[src/rtl/spi_ctrl_pkg.sv]
// Shared types and constants for the SPI controller memory-port logic.
// Requester indices and the arbiter state encoding live here.
package spi_ctrl_pkg;

  localparam int NUM_REQ  = 2;
  localparam int REQ_HOST = 0;
  localparam int REQ_SPI  = 1;

  typedef enum logic {
    ARB,
    LOCKED
  } arb_state_t;

endpackage

[src/rtl/spi_mem_rr_pick.sv]
// Two-way round-robin selector: one-hot grant from the valid vector,
// and on a tie it favours the requester that did not win last.
module spi_mem_rr_pick
  import spi_ctrl_pkg::*;
(
  input  logic [NUM_REQ-1:0] valid_i,
  input  logic               last_grant_i,
  output logic [NUM_REQ-1:0] grant_o
);

  always_comb begin
    grant_o = '0;
    case (valid_i)
      2'b01:   grant_o = 2'b01;
      2'b10:   grant_o = 2'b10;
      2'b11:   grant_o = last_grant_i ? 2'b01 : 2'b10;
      default: grant_o = '0;
    endcase
  end

endmodule

[src/rtl/spi_mem_port_arbiter.sv]
// Round-robin arbiter for memory port A between the host bridge and the SPI
// shift engine, with a bounded burst lock and a one-beat registered response.
module spi_mem_port_arbiter
  import spi_ctrl_pkg::*;
#(
  parameter int ADDR_WIDTH = 5,
  parameter int DATA_BYTES = 4,
  parameter int DATA_WIDTH = DATA_BYTES * 8,
  parameter int MAX_BURST  = 4
) (
  input  logic                          clk,
  input  logic                          rst,
  input  logic [NUM_REQ-1:0]            r_valid,
  input  logic [NUM_REQ-1:0]            r_lock,
  input  logic [NUM_REQ*DATA_BYTES-1:0] r_wena,
  input  logic [NUM_REQ*ADDR_WIDTH-1:0] r_addr,
  input  logic [NUM_REQ*DATA_WIDTH-1:0] r_wdata,
  output logic [NUM_REQ-1:0]            r_ready,
  output logic [NUM_REQ-1:0]            r_rvalid,
  output logic [DATA_WIDTH-1:0]         r_rdata,
  output logic [DATA_BYTES-1:0]         mem_wena,
  output logic [ADDR_WIDTH-1:0]         mem_addra,
  output logic [DATA_WIDTH-1:0]         mem_dina,
  input  logic [DATA_WIDTH-1:0]         mem_douta
);

  localparam int CNT_W = $clog2(MAX_BURST + 1);
  localparam logic [CNT_W-1:0] MAX_CNT = CNT_W'(MAX_BURST);
  localparam logic [CNT_W-1:0] ONE_CNT = CNT_W'(1);

  arb_state_t         state_q, state_d;
  logic               owner_q, owner_d;
  logic               last_grant_q, last_grant_d;
  logic [CNT_W-1:0]   beat_q, beat_d;
  logic [NUM_REQ-1:0] rvalid_q;

  logic [NUM_REQ-1:0] rr_grant;
  logic [NUM_REQ-1:0] grant_raw;
  logic [NUM_REQ-1:0] grant;
  logic               arb_win;
  logic [CNT_W-1:0]   beat_inc;

  spi_mem_rr_pick u_rr_pick (
    .valid_i      (r_valid),
    .last_grant_i (last_grant_q),
    .grant_o      (rr_grant)
  );

  assign arb_win  = rr_grant[REQ_SPI];
  assign beat_inc = (beat_q == MAX_CNT) ? MAX_CNT : beat_q + ONE_CNT;

  // Next-state logic; the lock is released by a dropped request, a cleared
  // lock bit, or a full burst while the other requester is waiting.
  always_comb begin
    state_d      = state_q;
    owner_d      = owner_q;
    last_grant_d = last_grant_q;
    beat_d       = beat_q;
    grant_raw    = '0;

    case (state_q)
      ARB: begin
        grant_raw = rr_grant;
        beat_d    = '0;
        if (|rr_grant) begin
          last_grant_d = arb_win;
          if (r_lock[arb_win] && !(MAX_BURST == 1 && r_valid[~arb_win])) begin
            state_d = LOCKED;
            owner_d = arb_win;
            beat_d  = ONE_CNT;
          end
        end
      end

      LOCKED: begin
        if (r_valid[owner_q]) begin
          grant_raw[owner_q] = 1'b1;
          last_grant_d       = owner_q;
          beat_d             = beat_inc;
          if (!r_lock[owner_q] || (beat_inc == MAX_CNT && r_valid[~owner_q])) begin
            state_d = ARB;
            beat_d  = '0;
          end
        end else begin
          state_d = ARB;
          beat_d  = '0;
        end
      end

      default: begin
        state_d = ARB;
        beat_d  = '0;
      end
    endcase
  end

  // No grant may reach the memory while reset is held.
  assign grant   = rst ? '0 : grant_raw;
  assign r_ready = grant;

  always_comb begin
    mem_wena  = '0;
    mem_addra = '0;
    mem_dina  = '0;
    if (grant[REQ_HOST]) begin
      mem_wena  = r_wena[REQ_HOST*DATA_BYTES +: DATA_BYTES];
      mem_addra = r_addr[REQ_HOST*ADDR_WIDTH +: ADDR_WIDTH];
      mem_dina  = r_wdata[REQ_HOST*DATA_WIDTH +: DATA_WIDTH];
    end else if (grant[REQ_SPI]) begin
      mem_wena  = r_wena[REQ_SPI*DATA_BYTES +: DATA_BYTES];
      mem_addra = r_addr[REQ_SPI*ADDR_WIDTH +: ADDR_WIDTH];
      mem_dina  = r_wdata[REQ_SPI*DATA_WIDTH +: DATA_WIDTH];
    end
  end

  always_ff @(posedge clk or posedge rst) begin
    if (rst) begin
      state_q      <= ARB;
      owner_q      <= 1'b0;
      last_grant_q <= 1'b1;
      beat_q       <= '0;
      rvalid_q     <= '0;
    end else begin
      state_q      <= state_d;
      owner_q      <= owner_d;
      last_grant_q <= last_grant_d;
      beat_q       <= beat_d;
      rvalid_q     <= grant;
    end
  end

  assign r_rvalid = rvalid_q;
  assign r_rdata  = mem_douta;

endmodule
[config.mk]
export PLATFORM = ihp-sg13g2
export DESIGN_NAME = spi_mem_port_arbiter
export DESIGN_NICKNAME = d
export VERILOG_FILES = /design/src/rtl/spi_ctrl_pkg.sv /design/src/rtl/spi_mem_rr_pick.sv /design/src/rtl/spi_mem_port_arbiter.sv
export SDC_FILE = /design/constraint.sdc
export NUM_CORES = 1
export LEC_CHECK = 0
export BUFFER_PORTS_ARGS = -buffer_cell sg13g2_buf_2
export CAP_MARGIN = 15
export CORE_UTILIZATION = 34
export DETAILED_ROUTE_END_ITERATION = 12
export GPL_TIMING_DRIVEN = 0
export HOLD_SLACK_MARGIN = 0.02
export MAX_ROUTING_LAYER = Metal4
export PLACE_DENSITY = 0.88
export SETUP_SLACK_MARGIN = 0.05
export SLEW_MARGIN = 20
export SYNTH_ARGS = -nofsm -noshare
export SYNTH_HDL_FRONTEND = slang
export SYNTH_HIERARCHICAL = 1
export SYNTH_SLANG_ARGS = --single-unit
export TNS_END_PERCENT = 5
[constraint.sdc]
create_clock -name clk -period 1 [get_ports clk]
set_input_delay 0.1 -clock clk [delete_from_list [all_inputs] [get_ports clk]]
set_output_delay 0.1 -clock clk [all_outputs]
set_load 0.01 [all_outputs]
**Word-level counts from Yosys, hierarchy flattened**

Index checks and enable logic that the tools add are counted.
Widths: inputs -> output; s select.

- Logic and storage cells: 61
- Register bits: 8
- Input bits: 120
- Output and inout port bits: 77

- Bitwise gates (word level): 2
- Reductions and logical operators: 7
- Mux-type cells: 35
- $add $sub $neg: 1
- Equality and inequality tests: 7
- Magnitude comparators: 4

Operators by type and width:

| cell | number |
|---|---|
| $mux 32 | 2 |
| $mux 1 | 17 |
| $mux 5 | 2 |
| $mux 3 | 3 |
| $mux 4 | 2 |
| $eq 3x3->1 const B | 2 |
| $lt 1x2->1 const B | 3 |
| $mux 2 | 3 |
| $pmux 2 s3 | 1 |
| $pmux 3 s2 | 1 |
| $eq 2x2->1 const B | 2 |
| $pmux 1 s2 | 2 |
| $pmux 2 s2 | 1 |
| $add 3x1->3 const B | 1 |
| $reduce_and 3->1 | 1 |
| $eq 2x1->1 const B | 1 |
| $logic_and 1x1->1 | 2 |
| $ne 2x1->1 const B | 1 |
| $ne 2x2->1 const B | 1 |
| $not 1->1 | 2 |
| $reduce_and 2->1 | 1 |
| $reduce_or 2->1 | 1 |
| $demux 1 s1 | 1 |
| $ge 1x1->1 const B | 1 |
| other kinds (2) | 2 |

**Depth between registers and ports, before layout**

Gate-level depths: netlist (run 1).

- Depth after elaboration: 9
- Mapped depth: 8
- Depth with buffers taken out: 7

**Modules after synthesis**

Netlist (run 1), hierarchy kept.

By module, submodules not included:

| module | area each (um2) | times used | sequential area each (um2) | cells each |
|---|---|---|---|---|
| spi_mem_port_arbiter | 2235.3 | 1 | 391.9 | 217 |
| spi_mem_rr_pick | 32.7 | 1 | 0.0 | 4 |

**Worst setup path after synthesis (run 1)**

No wires, ideal clock.

- Path kind: register to output
- Start: reg last_grant_q
- End: out mem_dina[14]
- Buffers on the path: 1
- Data required time: 0.900 ns
- Arrival: 0.881 ns
- Cell stages (with the launch flop): 8
- Slack: 0.019 ns
- Cell sequence: dfrbpq_1 inv_1 a21oi_1 nand2b_1 a21oi_2 buf_8 nand2_1 o21ai_1

- Longest elaborated chain between the ends: 6

RTL lines:

| what | line | RTL |
|---|---|---|
| start, declared | spi_mem_port_arbiter.sv:33 | `logic last_grant_q, last_grant_d;` |
| start signal, assigned | spi_mem_port_arbiter.sv:126 | `last_grant_q <= last_grant_d;` |
| $mux 2 | spi_mem_rr_pick.sv:16 | `2'b11: grant_o = last_grant_i ? 2'b01 : 2'b10;` |
| $pmux 2 s3 | spi_mem_rr_pick.sv:13 | `case (valid_i)` |
| via rr_grant[1] | spi_mem_port_arbiter.sv:37 | `logic [NUM_REQ-1:0] rr_grant;` |
| $pmux 2 s2 | spi_mem_port_arbiter.sv:61 | `case (state_q)` |
| $mux 2 | spi_mem_port_arbiter.sv:98 | `assign grant = rst ? '0 : grant_raw;` |
| via r_ready[1] | spi_mem_port_arbiter.sv:18 | `output logic [NUM_REQ-1:0] r_ready,` |
| $mux 32 | spi_mem_port_arbiter.sv:109 | `end else if (grant[REQ_SPI]) begin` |
| $mux 32 | spi_mem_port_arbiter.sv:105 | `if (grant[REQ_HOST]) begin` |
| end, declared | spi_mem_port_arbiter.sv:23 | `output logic [DATA_WIDTH-1:0] mem_dina,` |

The timed path passes the listed nets, and every way through them passes these cells.

**Worst setup path after layout (run 1)**

- Start: reg last_grant_q
- End: out mem_dina[4]

- Longest elaborated chain between the ends: 6

RTL lines:

| what | line |
|---|---|
| $mux 2 | spi_mem_rr_pick.sv:16 |
| $pmux 2 s3 | spi_mem_rr_pick.sv:13 |
| via rr_grant[1] | spi_mem_port_arbiter.sv:37 |
| $pmux 2 s2 | spi_mem_port_arbiter.sv:61 |
| $mux 2 | spi_mem_port_arbiter.sv:98 |
| $mux 32 | spi_mem_port_arbiter.sv:109 |
| $mux 32 | spi_mem_port_arbiter.sv:105 |

The timed path passes the listed nets, and every way through them passes these cells.

==> results.json, run 1 <==
{
  "layout.cells.non_filler": 434,
  "cts-root-buf": "sg13g2_buf_4",
  "routabilityCongestion": 0.761,
  "synth-warning-count": 4,
  "tritoncts": "built",
  "place_hpwl_um": 8660,
  "num-nets-final": 556,
  "gr-usage-all-layers_pct": 13.7,
  "remaining_drc_errors": 0,
  "crit_path_cell_trace": "inv_2, a21oi_2, nand2b_1, a21oi_2, buf_8, buf_8, buf_8, nand2_1, o21ai_1, buf_2",
  "floorplan.tapcells": 0,
  "power-per-cell-area_mw_per_mm2": 623,
  "irDropWorstVdd_mv": 11.5,
  "timing.fmax_mhz": 745,
  "worst_setup_hold_path_clk_slew_ns": 0.03,
  "hold_class": "input pin to register",
  "crit_arrival_ns": 1.24,
  "wire_per_inst_um": 24.2,
  "fp-row-count": 21,
  "violations": "negative setup slack",
  "final_cell_mix": "sg13g2_buf_2 (169), sg13g2_buf_1 (65), sg13g2_nand3_1 (43), sg13g2_o21ai_1 (43), sg13g2_nand2_1 (32)",
  "path_common_cell": "sg13g2_buf_8",
  "grt_first_pass_wirelength_um": 15300,
  "cp_slowest_cell": "sg13g2_dfrbpq_1",
  "residual_overflow_from_global_routing": 0,
  "setup_viol": 48,
  "cts_made_buffers": 3,
  "fanout_violations": 0,
  "timing.critical_path.to_type": "output port",
  "ys_seq_area_share_pct": 17.3,
  "max_slew.worst_pin.slew_ns": 0.157,
  "unrepaired_setup_endpoints_after_global_routing": "yes",
  "insertedDiodeCount": 0,
  "htree_num_levels": 1,
  "clk_latency_ns": 0.16,
  "dpl.cell_count": 403,
  "grt_max_degree": 9,
  "die_w_um": 117,
  "max_cap_viol_count": 0,
  "route.detailed.vias_per_inst": 4.97,
  "io_pins": 197,
  "startpoint_type": "register",
  "worst-setup-path-type": "register to output port",
  "max-clock-path-buffers": 2,
  "number_of_flip_flops_and_latches_in_the_synthesized_netlist": 8,
  "vias": 2157,
  "timing.final.max_slew_violations": 0,
  "layout-area-overhead-vs-synth_pct": 109,
  "period_needed_ns": 1.34,
  "fin_ws_ns": -0.342,
  "firstDrtPassIters": 4,
  "layout.cells.most_common": "sg13g2_buf_2",
  "fin_skew_ns": 0.000433,
  "final_hold_viol_count": 0,
  "share_of_final_layout_standard_cells_stronger_than_drive_strength_1_pct": 50.0,
  "placement.io_buffers": 164,
  "worst_ep_required_time_ns": 0.90,
  "initial_cell_density_of_the_core_pct": 35.2,
  "outcome": "complete, but fails checks",
  "syn-cell-area_mm2": 0.00227,
  "leakage_nw": 160,
  "synthCells": 221,
  "die_footprint_mm2": 0.0136,
  "core_region_area_mm2": 0.00644,
  "drt-total-wl_um": 10500,
  "worstPathMaxFanout": 8,
  "netlist-cell-type-count": 23,
  "final_hold_slack_ns": 0.147,
  "ratio_of_final_minimum_period_to_clock_period_pct": 134,
  "first_global_vias": 2157,
  "synth_nets": 341,
  "cp_slowest_stage_delay_ns": 0.18,
  "max_slew_margin_pct": 93.7,
  "dieHeight_um": 117,
  "clock_sink_count": 8,
  "number_of_antenna_violations_at_the_first_check_in_global_routing": 0,
  "syn-mean-instance-area_um2": 10.3,
  "nFillCells": 302,
  "antenna_left": 0,
  "detail_route.iter0.violations": 84,
  "setup_tns_ns": -13.82
}
-- stage by stage --
| step | setup slack, ns | power (W) | utilization (%) | area, um^2 |
|---|---|---|---|---|
| after floorplan | 0.0371 | 0.00136 | - | 2280 |
| after global placement | -0.150 | 0.00189 | 58.5 | 3770 |
| after detailed placement | -0.422 | 0.00198 | 60.5 | 3900 |
| after CTS | -0.335 | 0.00283 | 71.5 | 4610 |
| after global routing | -0.422 | 0.00312 | 73.7 | 4740 |
| final | -0.342 | 0.00296 | 73.7 | 4740 |
-- cell families after synthesis --
logic type	after synthesis	share of synthesized area [%]
buf+inv	54	20.6
mux	2	1.68
flops	8	17.3
compound gates	49	20.0
xor+xnor	1	0.640
simple gates	107	39.8
-- sequential cells by signal, summed over array words and instances (netlist names) --
signal / count
beat_q: 3
owner_q: 1
r_rvalid: 2
last_grant_q: 1
state_q: 1
-- per-layer routing --
layer / GRT usage [%] / wire [um] / vias up
Metal2: 26.1 / 5850 / 955
Metal3: 14.5 / 4390 / 52
Metal1: - / - / 1150
Metal5: - / 0 / -
Metal4: 0.210 / 275 / 0
-- cell usage after synthesis, drive strengths merged --
cell / n / area, um^2
nor3: 3 / 27.2
mux2: 2 / 38.1
or2: 2 / 18.1
nand3: 43 / 390
a21o: 1 / 12.7
dfrbpq: 8 / 392
nand2: 44 / 319
inv: 5 / 27.2
nand3b: 3 / 38.1
nand2b: 5 / 45.4
buf: 49 / 441
xnor2: 1 / 14.5
nor2b: 2 / 18.1
a21oi: 5 / 50.8
nor2: 2 / 14.5
and3: 1 / 12.7
and2: 2 / 18.1
o21ai: 43 / 390
-- power by group --
part	total (W)	switching (W)	internal (W)
Sequential	0.000605	0.0000531	0.000551
Clock	0.000176	0.0000664	0.000109
Combinational	0.00217	0.000879	0.00130
-- final cells by class --
class                           instances  area [um^2]  area share [%]
Sequential cell                         8          396            8.34
Inverter                                5         29.0           0.612
Buffer                                 49          577            12.2
Clock buffer                            3         43.5           0.918
Timing Repair Buffer                  210         2240            47.1
Multi-Input combinational cell        159         1460            30.9
-- critical path: cells and delay by family, from the launching register on --
family	cells	cell delay (ns)
buffers and inverters	5	0.41
flip-flops	1	0.18
AO/OA/AOI/OAI	3	0.32
AND/OR/NAND/NOR	2	0.16
-- worst paths after layout --
path                         startpoint      endpoint  slack [ns]  cells past startpoint
max                        last_grant_q   mem_dina[4]       -0.34                     10
max in group asynchronous           rst     beat_q[1]        0.24                      5
min reg2reg                     state_q       owner_q        0.32                      1
max reg2reg                     owner_q  last_grant_q       -0.32                     14
min                           r_lock[1]       owner_q        0.15                      3
min in group asynchronous           rst   r_rvalid[1]        0.38                      3
-- timing repair --
action | in CTS | in global routing
setup endpoints to repair | 46 | 49
pin swaps | 47 | 35
gates cloned | 0 | 0
hold buffers | 0 | 0
resized for setup | 58 | 17
setup buffers | 27 | 3
Note: power is estimated with default switching activity, not from simulation.
==> run 2, diff against run 1 <==
Settings changed: MAX_ROUTING_LAYER Metal4 to not set.
==> results.json, run 2 (same netlist as run 1, synthesis figures left out) <==
{
  "floorplan.tapcells": 0,
  "final_area_mm2": 0.00474,
  "setup_viol": 47,
  "residual_overflow_from_global_routing": 0,
  "leakage_nw": 160,
  "regToRegStartpoint": "owner_q",
  "htree_num_levels": 1,
  "final_cell_mix": "sg13g2_buf_2 (169), sg13g2_buf_1 (65), sg13g2_nand3_1 (43), sg13g2_o21ai_1 (43), sg13g2_nand2_1 (32)",
  "hold_class": "input pin to register",
  "metal3WireLength_um": 4410,
  "ff2ff_setup_slack_ns": -0.32,
  "wire_per_inst_um": 24.2,
  "worst-setup-path-type": "register to output port",
  "placement.io_buffers": 164,
  "unrepaired_setup_endpoints_after_global_routing": "yes",
  "timing.rr.end": "last_grant_q",
  "clock_sink_count": 8,
  "preCtsSetupSlack_ns": -0.422,
  "period_needed_ns": 1.35,
  "largest_register_ff_count": 3,
  "timing.critical_path.to_type": "output port",
  "routabilityCongestion": 0.601,
  "detail_route.iter0.violations": 67,
  "worst_ep_required_time_ns": 0.90,
  "setup.worst_path.end": "mem_dina[4]",
  "worstPathMaxFanout": 8,
  "ratio_of_final_minimum_period_to_clock_period_pct": 135,
  "hold_path_startpoint": "r_lock[1]",
  "final_hold_viol_count": 0,
  "number_of_antenna_violations_at_the_first_check_in_global_routing": 0,
  "die_w_um": 117,
  "max-clock-path-buffers": 2,
  "drt-total-wl_um": 10500,
  "first_global_vias": 2156,
  "fp-row-count": 21,
  "tritoncts": "built",
  "metal4WireLength_um": 380,
  "timing.fmax_mhz": 742,
  "route.detailed.vias_per_inst": 5.03,
  "cp_slowest_cell": "sg13g2_dfrbpq_1",
  "dpl-instance-area_mm2": 0.00390,
  "die_footprint_mm2": 0.0136,
  "startpoint_type": "register",
  "timing.final.max_slew_violations": 0,
  "utilization_pct": 73.7,
  "cts-root-buf": "sg13g2_buf_4",
  "reg2reg_depth": 14,
  "fin_skew_ns": 0.00117,
  "initial_cell_density_of_the_core_pct": 35.2,
  "nFillCells": 302,
  "firstDrtPassIters": 4,
  "num-nets-final": 556,
  "place_hpwl_um": 8660,
  "core_region_area_mm2": 0.00644,
  "largest_register": "beat_q",
  "gr-usage-all-layers_pct": 9.78,
  "metal2_length_um": 5730,
  "share_of_final_layout_standard_cells_stronger_than_drive_strength_1_pct": 50.0,
  "insertedDiodeCount": 0,
  "fin_ws_ns": -0.348,
  "dieHeight_um": 117,
  "grt_max_degree": 9,
  "violations": "negative setup slack",
  "fanout_violations": 0,
  "max_slew_margin_pct": 93.9,
  "design_power_total_w": 0.00295,
  "crit_arrival_ns": 1.25,
  "dpl.cell_count": 403,
  "crit_buf_inv": 5,
  "cp_slowest_stage_delay_ns": 0.18,
  "worst_setup_hold_path_clk_slew_ns": 0.03,
  "layout-area-overhead-vs-synth_pct": 109,
  "grt_first_pass_wirelength_um": 15200,
  "path_common_cell": "sg13g2_buf_8",
  "irDropWorstVdd_mv": 11.4,
  "io_pins": 197,
  "layout.cells.non_filler": 434,
  "layout.cells.most_common": "sg13g2_buf_2",
  "remaining_drc_errors": 0,
  "critical_path.startpoint": "last_grant_q",
  "vias": 2182,
  "max_cap_viol_count": 0,
  "max_slew.worst_pin.slew_ns": 0.152,
  "crit_path_cell_trace": "inv_2, a21oi_2, nand2b_1, a21oi_2, buf_8, buf_8, buf_8, nand2_1, o21ai_1, buf_2",
  "antenna_left": 0,
  "timing.critical_path.max_delay_family": "buffers and inverters",
  "cts_made_buffers": 3,
  "clk_latency_ns": 0.16,
  "crit_cells": 10,
  "power-per-cell-area_mw_per_mm2": 622,
  "outcome": "complete, but fails checks"
}
[run 2: cell counts in the layout (fill, tap and decap cells not counted)]
Identical to the previous run, type by type.
[run 2: power by group]
part / total (W) / internal, W / switching, W
logic: 0.00217 / 0.00130 / 0.000876
registers: 0.000605 / 0.000552 / 0.0000537
clock network: 0.000175 / 0.000109 / 0.0000655
total: 0.00295 / 0.00196 / 0.000996
[run 2: tightest hold or removal path, stage by stage]
cell and delay (ns):
sg13g2_buf_2 0.06, sg13g2_nand2_1 0.06, sg13g2_o21ai_1 0.05
[run 2: metal layers]
metal	up-vias	GRT usage, %	part of all wire, %
Metal1	1151	-	-
Metal2	962	26.0	54
Metal3	69	14.5	42
Metal4	0	0.210	3.6
Metal5	-	0	0
[run 2: what timing repair did]
item,4_1_cts,5_1_grt
hold buffers,0,0
cloned,0,0
gates resized for setup,58,17
pin swaps,47,35
setup buffers,27,3
setup endpoints to repair,46,49
[run 2: layout make-up]
class,count,area [um^2],share of cell area (%)
plain buffers,49,577,12.2
clock buffers,3,43.5,0.918
inverters,5,29.0,0.612
multi-input cells,159,1460,30.9
flip-flops and latches,8,396,8.34
repair buffers,210,2240,47.1
[run 2: worst min-delay path by stage]
stage / to / slack (ns) / depth (start not counted)
2_1_floorplan: owner_q / 0.22 / 2
3_3_place_gp: owner_q / 0.30 / 3
3_5_place_dp: owner_q / 0.30 / 3
4_1_cts: owner_q / 0.15 / 3
5_1_grt: owner_q / 0.16 / 3
6_report: owner_q / 0.15 / 3
[run 2: per-stage QoR]
stage,hold slack (ns),setup TNS (ns)
6_report,0.146,-13.66
5_1_grt,0.158,-17.63
4_1_cts,0.146,-13.25
3_5_place_dp,0.301,-13.45
3_3_place_gp,0.298,-5.15
2_1_floorplan,0.221,0
==> run 3, diff against run 2 <==
Settings changed: CORE_UTILIZATION 34 to 37, PLACE_DENSITY 0.88 to 0.94.
Clock period 1 ns to 1.7 ns, I/O delays scaled along.
==> results.json, run 3 (same netlist as run 1, synthesis figures left out) <==
{
  "final_hold_viol_count": 0,
  "fanout_violations": 0,
  "period_needed_ns": 1.53,
  "tritoncts": "built",
  "remaining_drc_errors": 0,
  "sequential_cell_area_um2": 394,
  "power-per-cell-area_mw_per_mm2": 331,
  "fp-row-count": 20,
  "worstPathMaxFanout": 8,
  "design_power_total_w": 0.00134,
  "metal2_length_um": 5490,
  "core_region_area_mm2": 0.00588,
  "gr-usage-all-layers_pct": 10.2,
  "max_slew.worst_pin.slew_ns": 0.186,
  "max_slew_margin_pct": 92.6,
  "vias": 2069,
  "multiInputGateArea_mm2": 0.00142,
  "timing.critical_path.to_type": "output port",
  "worst_ep_required_time_ns": 1.53,
  "drt-total-wl_um": 10100,
  "setup_viol": 0,
  "htree_num_levels": 1,
  "irDropWorstVdd_mv": 3.21,
  "layout.cells.most_common": "sg13g2_buf_2",
  "metal4WireLength_um": 207,
  "hold_class": "input pin to register",
  "final_cell_mix": "sg13g2_buf_2 (178), sg13g2_buf_1 (50), sg13g2_nand2_1 (44), sg13g2_nand3_1 (43), sg13g2_o21ai_1 (43)",
  "max_cap_viol_count": 0,
  "clock_sink_count": 8,
  "timing.fmax_mhz": 652,
  "ff2ff_setup_slack_ns": 0.53,
  "fin_skew_ns": 0.00497,
  "first_global_vias": 2105,
  "number_of_antenna_violations_at_the_first_check_in_global_routing": 0,
  "route.detailed.vias_per_inst": 5.02,
  "largest_register_ff_count": 3,
  "die_w_um": 113,
  "detail_route.iter0.violations": 87,
  "dpl-instance-area_mm2": 0.00390,
  "place_hpwl_um": 8890,
  "setup_tns_ns": 0,
  "cts_made_buffers": 3,
  "largest_register": "beat_q",
  "holdBufCountCts": 0,
  "startpoint_type": "register",
  "firstDrtPassIters": 4,
  "placement.io_buffers": 164,
  "crit_arrival_ns": 1.36,
  "grt_first_pass_wirelength_um": 14600,
  "num-nets-final": 534,
  "routed.top_layer": "Metal4",
  "nFillCells": 318,
  "timing.final.max_slew_violations": 0,
  "ratio_of_final_minimum_period_to_clock_period_pct": 90.2,
  "preCtsSetupSlack_ns": 0.0878,
  "routabilityCongestion": 0.622,
  "insertedDiodeCount": 0,
  "final_area_mm2": 0.00404,
  "unrepaired_setup_endpoints_after_global_routing": "yes",
  "dieHeight_um": 113,
  "share_of_final_layout_standard_cells_stronger_than_drive_strength_1_pct": 47.6,
  "initial_cell_density_of_the_core_pct": 38.6,
  "cts-root-buf": "sg13g2_buf_4",
  "worst-setup-path-type": "register to output port",
  "floorplan.tapcells": 0,
  "worst_setup_hold_path_clk_slew_ns": 0.04,
  "leakage_nw": 147,
  "clk_latency_ns": 0.17,
  "outcome": "completed",
  "residual_overflow_from_global_routing": 0,
  "wire_per_inst_um": 24.5,
  "die_footprint_mm2": 0.0128,
  "max-clock-path-buffers": 2,
  "grt_max_degree": 9,
  "metal3WireLength_um": 4420,
  "layout-area-overhead-vs-synth_pct": 78.3,
  "fin_ws_ns": 0.166,
  "io_pins": 197,
  "antenna_left": 0
}
-- run 3: cell count changes in the layout (fill, tap and decap cells not counted), moves of 3 or more --
cell,change
sg13g2_buf_8,-9
sg13g2_nand2_2,-12
sg13g2_nand2_1,+12
sg13g2_buf_4,+3
sg13g2_buf_1,-15
sg13g2_buf_2,+9
sg13g2_buf_16,-10
-- run 3: area by class of cell --
cell class	instances	area share (%)
multi-input cells	159	35.0
clock buffers	3	1.08
inverters	5	0.718
flip-flops and latches	8	9.74
repair buffers	188	42.4
plain buffers	49	11.1
-- run 3: final timing paths --
path,cells after the start,to,startpoint
max reg2reg,9,r_rvalid[0],last_grant_q
max,10,mem_dina[6],last_grant_q
min in group asynchronous,5,r_rvalid[1],rst
min reg2reg,2,owner_q,owner_q
max in group asynchronous,5,state_q,rst
min,3,owner_q,r_lock[1]
-- run 3: power by group --
| group | switching, W | total (W) | internal, W |
|---|---|---|---|
| logic | 0.000438 | 0.000875 | 0.000437 |
| registers | 0.0000302 | 0.000353 | 0.000323 |
| clock network | 0.0000443 | 0.000109 | 0.0000645 |
| total | 0.000513 | 0.00134 | 0.000824 |
-- run 3: critical path, cell delays in order, from the launching register on --
cell,delay (ns)
sg13g2_dfrbpq_1,0.18
sg13g2_inv_2,0.04
sg13g2_nand2b_1,0.09
sg13g2_and2_1,0.10
sg13g2_mux2_2,0.16
sg13g2_buf_8,0.08
sg13g2_buf_4,0.09
sg13g2_buf_2,0.09
sg13g2_buf_2,0.12
sg13g2_o21ai_1,0.13
sg13g2_buf_2,0.12
-- run 3: through the flow --
step | hold slack [ns] | utilization, % | std cells
floorplan | 0.291 | - | 221
global placement | 0.334 | 63.9 | 385
detailed placement | 0.339 | 66.4 | 405
CTS | 0.198 | 67.6 | 411
global route | 0.213 | 68.8 | 412
finish | 0.221 | 68.8 | 412
-- run 3: what timing repair did --
item	4_1_cts	5_1_grt
setup buffers	3	1
endpoints found under the setup margin	27	36
pin swaps	1	5
resized for setup	2	18
-- run 3: layer usage --
layer,track usage (%),up-vias
Metal4,0,0
Metal1,-,1103
Metal3,15.4,48
Metal2,26.9,918
Metal5,0,-
